[src/rtl/reg_file_scoreboard_pkg.sv]
// Shared types and constants for the register file / pending-write scoreboard.
// - DATA_W   : register width
// - NUM_REGS : implemented registers R0..R14 (index 15 is the PC, held in IF)
// - CNT_W    : width of each per-register pending-writer counter
package reg_file_scoreboard_pkg;

  localparam int unsigned DATA_W   = 32;
  localparam int unsigned NUM_REGS = 15;
  localparam int unsigned CNT_W    = 2;
  localparam int unsigned ADDR_W   = 4;

  typedef logic [ADDR_W-1:0] reg_addr_t;
  typedef logic [DATA_W-1:0] reg_data_t;
  typedef logic [CNT_W-1:0]  cnt_t;

  localparam reg_addr_t REG_PC = 4'd15;

  // True when an enabled event targets register r. The PC index never matches.
  function automatic logic addr_hit(logic en, reg_addr_t addr, reg_addr_t r);
    return en && (addr == r) && (addr != REG_PC);
  endfunction

endpackage

[src/rtl/reg_file_scoreboard_if.sv]
// Pipeline-side bundle for the register file / scoreboard.
// - WB_WB_EN/WB_Dest/WB_Value : writeback from the WB stage (also retires a writer)
// - src1..src3, rd1..rd3      : ID stage read ports
// - issue_en/issue_dest       : ID issuing a register writer
// - kill_en/kill_dest         : flush of an in-flight writer
// - haz1..haz3, sb_err        : hazard flags and sticky scoreboard error
// master = pipeline side, slave = register file.
interface reg_file_scoreboard_if;
  import reg_file_scoreboard_pkg::*;

  logic      WB_WB_EN;
  reg_addr_t WB_Dest;
  reg_data_t WB_Value;
  reg_addr_t src1;
  reg_addr_t src2;
  reg_addr_t src3;
  reg_data_t rd1;
  reg_data_t rd2;
  reg_data_t rd3;
  logic      issue_en;
  reg_addr_t issue_dest;
  logic      kill_en;
  reg_addr_t kill_dest;
  logic      haz1;
  logic      haz2;
  logic      haz3;
  logic      sb_err;

  modport master (
    output WB_WB_EN, WB_Dest, WB_Value, src1, src2, src3,
    output issue_en, issue_dest, kill_en, kill_dest,
    input  rd1, rd2, rd3, haz1, haz2, haz3, sb_err
  );

  modport slave (
    input  WB_WB_EN, WB_Dest, WB_Value, src1, src2, src3,
    input  issue_en, issue_dest, kill_en, kill_dest,
    output rd1, rd2, rd3, haz1, haz2, haz3, sb_err
  );

endinterface

[src/rtl/sb_counter.sv]
// One saturating up/down pending-writer counter.
// - clk, rst : clock, asynchronous active-high reset
// - inc      : one writer issued this cycle
// - dec      : number of writers retired/killed this cycle (0..2)
// - count    : current pending count
// - err      : this cycle's update would overflow or underflow (count is clamped)
module sb_counter
  import reg_file_scoreboard_pkg::*;
(
  input  logic       clk,
  input  logic       rst,
  input  logic       inc,
  input  logic [1:0] dec,
  output cnt_t       count,
  output logic       err
);

  localparam int MaxCount = (1 << CNT_W) - 1;

  cnt_t count_q, count_d;
  int   sum;

  always_comb begin
    sum     = int'(count_q) + int'(inc) - int'(dec);
    count_d = count_q;
    err     = 1'b0;
    if (sum > MaxCount) begin
      count_d = cnt_t'(MaxCount);
      err     = 1'b1;
    end else if (sum < 0) begin
      count_d = '0;
      err     = 1'b1;
    end else begin
      count_d = cnt_t'(sum);
    end
  end

  always_ff @(posedge clk or posedge rst) begin
    if (rst) begin
      count_q <= '0;
    end else begin
      count_q <= count_d;
    end
  end

  assign count = count_q;

endmodule

[src/rtl/reg_file_scoreboard.sv]
// Architectural register file R0..R14 with three combinational read ports and a
// per-register pending-writer scoreboard.
// - clk, rst : clock, asynchronous active-high reset
// - bus      : slave side of reg_file_scoreboard_if (writeback, reads, issue/kill,
//              hazard flags, sticky sb_err)
// Reads of index 15 return 0; a same-cycle writeback to the read index is bypassed.
// Hazards reflect counts before this cycle's update; the retiring writer is not masked
// because the bypass already supplies its value.
module reg_file_scoreboard
  import reg_file_scoreboard_pkg::*;
(
  input logic                 clk,
  input logic                 rst,
  reg_file_scoreboard_if.slave bus
);

  reg_data_t             regs_q [NUM_REGS];
  cnt_t                  cnt    [NUM_REGS];
  logic [NUM_REGS-1:0]   cnt_err;
  logic                  sb_err_q;
  logic                  wb_we;

  reg_addr_t             src [3];
  reg_data_t             rd  [3];
  logic      [2:0]       haz;

  assign wb_we = bus.WB_WB_EN && (bus.WB_Dest != REG_PC);

  always_ff @(posedge clk or posedge rst) begin
    if (rst) begin
      for (int i = 0; i < int'(NUM_REGS); i++) begin
        regs_q[i] <= '0;
      end
    end else if (wb_we) begin
      regs_q[bus.WB_Dest] <= bus.WB_Value;
    end
  end

  assign src[0] = bus.src1;
  assign src[1] = bus.src2;
  assign src[2] = bus.src3;

  always_comb begin
    for (int p = 0; p < 3; p++) begin
      rd[p]  = '0;
      haz[p] = 1'b0;
      if (src[p] != REG_PC) begin
        haz[p] = (cnt[src[p]] != '0);
        if (bus.WB_WB_EN && (bus.WB_Dest == src[p])) begin
          rd[p] = bus.WB_Value;
        end else begin
          rd[p] = regs_q[src[p]];
        end
      end
    end
  end

  assign bus.rd1  = rd[0];
  assign bus.rd2  = rd[1];
  assign bus.rd3  = rd[2];
  assign bus.haz1 = haz[0];
  assign bus.haz2 = haz[1];
  assign bus.haz3 = haz[2];

  for (genvar r = 0; r < int'(NUM_REGS); r++) begin : g_cnt
    logic       inc;
    logic       wb_hit;
    logic       kill_hit;
    logic [1:0] dec;

    assign inc      = addr_hit(bus.issue_en, bus.issue_dest, reg_addr_t'(r));
    assign wb_hit   = addr_hit(bus.WB_WB_EN, bus.WB_Dest, reg_addr_t'(r));
    assign kill_hit = addr_hit(bus.kill_en, bus.kill_dest, reg_addr_t'(r));
    // Retire and kill to the same register both count.
    assign dec      = {1'b0, wb_hit} + {1'b0, kill_hit};

    sb_counter u_sb_counter (
      .clk   (clk),
      .rst   (rst),
      .inc   (inc),
      .dec   (dec),
      .count (cnt[r]),
      .err   (cnt_err[r])
    );
  end

  always_ff @(posedge clk or posedge rst) begin
    if (rst) begin
      sb_err_q <= 1'b0;
    end else begin
      sb_err_q <= sb_err_q | (|cnt_err);
    end
  end

  assign bus.sb_err = sb_err_q;

endmodule
[src/flat_wrapper.sv]
// flat-port wrapper written by rule: the top's interface ports become plain ports
module reg_file_scoreboard_flat import reg_file_scoreboard_pkg::*;
  (clk, rst, bus_WB_WB_EN, bus_WB_Dest, bus_WB_Value, bus_src1, bus_src2, bus_src3, bus_issue_en, bus_issue_dest, bus_kill_en, bus_kill_dest, bus_rd1, bus_rd2, bus_rd3, bus_haz1, bus_haz2, bus_haz3, bus_sb_err);
  reg_file_scoreboard_if bus_i ();
  input logic clk;
  input logic rst;
  input wire logic [$bits(bus_i.WB_WB_EN)-1:0] bus_WB_WB_EN;
  input wire logic [$bits(bus_i.WB_Dest)-1:0] bus_WB_Dest;
  input wire logic [$bits(bus_i.WB_Value)-1:0] bus_WB_Value;
  input wire logic [$bits(bus_i.src1)-1:0] bus_src1;
  input wire logic [$bits(bus_i.src2)-1:0] bus_src2;
  input wire logic [$bits(bus_i.src3)-1:0] bus_src3;
  input wire logic [$bits(bus_i.issue_en)-1:0] bus_issue_en;
  input wire logic [$bits(bus_i.issue_dest)-1:0] bus_issue_dest;
  input wire logic [$bits(bus_i.kill_en)-1:0] bus_kill_en;
  input wire logic [$bits(bus_i.kill_dest)-1:0] bus_kill_dest;
  output wire logic [$bits(bus_i.rd1)-1:0] bus_rd1;
  output wire logic [$bits(bus_i.rd2)-1:0] bus_rd2;
  output wire logic [$bits(bus_i.rd3)-1:0] bus_rd3;
  output wire logic [$bits(bus_i.haz1)-1:0] bus_haz1;
  output wire logic [$bits(bus_i.haz2)-1:0] bus_haz2;
  output wire logic [$bits(bus_i.haz3)-1:0] bus_haz3;
  output wire logic [$bits(bus_i.sb_err)-1:0] bus_sb_err;
  assign bus_i.WB_WB_EN = bus_WB_WB_EN;
  assign bus_i.WB_Dest = bus_WB_Dest;
  assign bus_i.WB_Value = bus_WB_Value;
  assign bus_i.src1 = bus_src1;
  assign bus_i.src2 = bus_src2;
  assign bus_i.src3 = bus_src3;
  assign bus_i.issue_en = bus_issue_en;
  assign bus_i.issue_dest = bus_issue_dest;
  assign bus_i.kill_en = bus_kill_en;
  assign bus_i.kill_dest = bus_kill_dest;
  assign bus_rd1 = bus_i.rd1;
  assign bus_rd2 = bus_i.rd2;
  assign bus_rd3 = bus_i.rd3;
  assign bus_haz1 = bus_i.haz1;
  assign bus_haz2 = bus_i.haz2;
  assign bus_haz3 = bus_i.haz3;
  assign bus_sb_err = bus_i.sb_err;
  reg_file_scoreboard u_core (.clk(clk), .rst(rst), .bus(bus_i));
endmodule
[config.mk]
export PLATFORM = asap7
export DESIGN_NAME = reg_file_scoreboard_flat
export DESIGN_NICKNAME = d
export VERILOG_FILES = /design/src/rtl/reg_file_scoreboard_pkg.sv /design/src/rtl/reg_file_scoreboard_if.sv /design/src/rtl/sb_counter.sv /design/src/rtl/reg_file_scoreboard.sv /design/src/flat_wrapper.sv
export SDC_FILE = /design/constraint.sdc
export NUM_CORES = 2
export LEC_CHECK = 0
export BUFFER_PORTS_ARGS = -buffer_cell BUFx2_ASAP7_75t_R
export CORE_MARGIN = 1
export CORE_UTILIZATION = 45
export CORNER = WC
export CTS_CLUSTER_DIAMETER = 10
export DETAILED_ROUTE_END_ITERATION = 7
export GPL_ROUTABILITY_DRIVEN = 0
export PLACE_DENSITY = 0.73
export RECOVER_POWER = 25
export SYNTH_ARGS = -nofsm -noshare
export SYNTH_HDL_FRONTEND = slang
export SYNTH_SLANG_ARGS = --single-unit
[constraint.sdc]
# times in ps, capacitances in fF
create_clock -name clk -period 4980 [get_ports clk]
set_input_delay 996 -clock clk [delete_from_list [all_inputs] [get_ports clk]]
set_output_delay 996 -clock clk [all_outputs]
set_load 2 [all_outputs]
==> flow_metrics.py <==
metrics = {
    "clock_network": {
        "clk_path_buf_depth": 3,
        "insertion_delay_ps": 141,
        "cts_buffers": 35,
        "cts_root_buffer": "BUFx8",
        "cts_setup_buffers": 0,
        "cts_tree": "built",
        "cts.sinks": 511,
        "postCtsHoldBufs": 0,
        "ctsHtreeMaxLevel": 2,
        "path_clk_slew_ps": 23,
        "post_cts_resized": 0,
    },
    "detailed_routing": {
        "totalWireLength_microns": 19300,
        "drc": 0,
        "highest_layer": "M7",
        "drt_pass1_iterations": 6,
        "vias": 50195,
        "drt_iter0_markers": 1664,
        "wl_per_cell_microns": 3.64,
        "m2Wirelength_microns": 5490,
        "ant_nets": 0,
        "vias_per_cell": 9.48,
        "m4WireLength_microns": 3700,
        "wl_m3_microns": 9110,
    },
    "grt": {
        "grt_max_degree": 94,
        "grt_pass1_vias": 41963,
        "grt_use_total_pct": 15.0,
        "grt_pass1_wl_microns": 27000,
        "grt_overflow_total": 0,
    },
    "setup_path": {
        "critPathKind": "in -> out",
        "cp-end-kind": "primary output",
        "startpoint_type": "input port",
        "cp.required_ps": 3984,
        "crit_fanout": 82,
        "worstPathArrival_ps": 1890,
    },
    "synth": {
        "avgSynthCellArea_sq_um": 0.126,
        "ys.flop_type": "DFFASRHQNx1",
        "synthSimpleGateAreaFrac_pct": 23.1,
        "synth_adder_area_share_pct": 0.516,
        "ys_types": 47,
        "synth_xor_area_share_pct": 1.58,
        "syn_inst": 4710,
        "synth_comb_area_leader": "compound AO/OA/AOI/OAI gates",
        "ys_ff_latch": 511,
        "synth-compound-area-share_pct": 32.9,
        "synth_area_sq_um": 594,
        "yosys_warnings": 1,
        "yosysSeqAreaShare_pct": 32.6,
        "async_reset_ff_share_pct": 100,
    },
    "power_and_ir_drop": {
        "combPwrFrac_pct": 39.0,
        "leakagePower_nw": 5860,
        "p_per_area_mw_per_mm2": 604,
        "internal-power_mw": 0.239,
        "share_seq_of_total_power_pct": 39.4,
        "swShare_pct": 34.3,
        "switching_power_mw": 0.128,
        "ir_worst_vdd_v": 0.000266,
        "clockPowerShare_pct": 21.6,
    },
    "floorplan": {
        "die_area_sq_mm": 0.00147,
        "core_sq_mm": 0.00131,
        "die_h_microns": 38.3,
        "rows": 134,
        "die_w_microns": 38.3,
        "start_util_pct": 45.2,
        "ios": 161,
    },
    "timing": {
        "setup_tns_ps": 0,
        "grt_setup_unrepaired": "no",
        "maxSlewHeadroom_pct": -74.8,
        "hold_violations": 0,
        "fin_skew_ps": 10.2,
        "worst-slew-pin-transition_ps": 559,
        "setup_viol": 0,
        "worst_slack_ps": 2094,
        "final_max_slew_viol_count": 438,
        "fin_crit_sh_pct": 58.0,
        "hold_ws_ps": 103,
        "layout_min_cycle_time_ps": 2886,
        "clock.fmax_mhz": 346,
    },
    "final_layout": {
        "final_cells": 5294,
        "final_layout_size_suffix_gt1_share_pct": 39.0,
        "final_cell_mix": "NAND2x1 (873), OA21x2 (600), DFFASRHQNx1 (511), TIEHIx1 (511), OA211x2 (510)",
        "num_antenna_cells": 0,
        "n_fill_cell": 6587,
        "area_delta_synth_final_pct": 4.04,
        "final_nets": 5011,
        "final_common_cell": "NAND2x1",
    },
    "placed_design": {
        "post-place-cells": 5234,
        "hpwl_microns": 11500,
        "port_buffers": 160,
        "dp_slack_ps": 2150,
    },
    "flow_run": {
        "cap_violations": 0,
    },
    "worst_hold_path": {
        "holdCritPathClass": "reg -> reg",
    },
    "status": {
        "status": "finished with violations",
        "failed_checks": "slew limit",
    },
}
critical path: stages:
cell and delay [ps]:
BUFx8 61, BUFx5 134, BUFx6f 106, BUFx6f 132, NAND2x1 27, OA211x2 62
OR3x1 45, OA211x2 54, OR3x1 46, OA211x2 57, BUFx2 40
path summary, 6_finish.rpt:
kind                                                  startpoint                  to  slack [ps]  cells past startpoint
min reg2reg                                   u_core.regs_q[223]  u_core.regs_q[223]         103                      2
min in group asynchronous                                    rst  u_core.regs_q[415]        1006                      2
max in group asynchronous                                    rst  u_core.regs_q[266]        3384                      4
min                                           u_core.regs_q[223]  u_core.regs_q[223]         103                      2
max reg2reg                u_core.g_cnt[7].u_sb_counter.count[0]   u_core.bus.sb_err        4329                     10
max                                                  bus_src2[0]         bus_rd2[11]        2094                     11
per-stage QoR:
step                      instance area, sq um  power, mW  utilization (%)
after CTS                                  618      0.370             47.1
after detailed placement                   603      0.291             45.9
final                                      618      0.373             47.1
after global placement                     603      0.289             45.9
after global routing                       618      0.382             47.1
after floorplan                            616      0.277                -
area by class of cell:
cell class,instances,area (sq um),share of cell area (%)
well taps,336,9.80,1.59
tie cells,511,22.4,3.62
clock buffers,45,11.9,1.93
inverters,249,11.3,1.84
clock inverters,15,2.97,0.481
multi-input cells,3376,345,55.9
flip-flops and latches,511,194,31.4
repair buffers,251,20.5,3.33
state kept, by name, summed over array words and instances, names as in the netlist:
register                         cells
u_core.bus.sb_err                    1
u_core.regs_q                      480
u_core.g_cnt.u_sb_counter.count     30
synthesized netlist by cell type (31+ instances only):
library cell | count | area share, %
OR3x1 | 213 | 3.1
DFFASRHQNx1 | 511 | 33
BUFx2 | 492 | 6.0
OA211x2 | 510 | 10
OR2x2 | 67 | 0.99
BUFx3 | 64 | 0.94
NOR2x1 | 31 | 0.46
NAND2x1 | 873 | 13
AO221x1 | 40 | 0.98
OA22x2 | 57 | 1.4
AND2x2 | 243 | 3.6
OA21x2 | 600 | 10
OA222x2 | 63 | 1.9
OAI22x1 | 75 | 1.8
AO21x1 | 348 | 5.1
INVx1 | 241 | 1.8
AND3x1 | 43 | 0.63
OAI21x1 | 35 | 0.69
per-layer routing:
metal,track usage (%),up-vias
M1,-,16343
M3,29.9,5642
M6,0,2
M5,4.41,21
M7,0.0225,-
M4,5.76,699
M2,33.9,27488
cells by family (layout without fill, tap and decap cells):
family,count (synthesis),after routing
adders and majority gates,15,15
buffers and inverters,822,560
AOI/OAI and AO/OA,1759,1759
xor gates and xnor gates,58,58
other,1,511
and+or+nand+nor,1544,1544
DFF,511,511
power groups by stage:
stage          sequential, mW  combinational [mW]  clock [mW]
2_1_floorplan           0.147               0.130           0
3_3_place_gp            0.148               0.142           0
3_5_place_dp            0.148               0.143           0
4_1_cts                 0.146               0.144      0.0800
5_1_grt                 0.148               0.151      0.0830
6_report                0.147               0.146      0.0805
No activity file was read; power rests on OpenSTA's default activity.
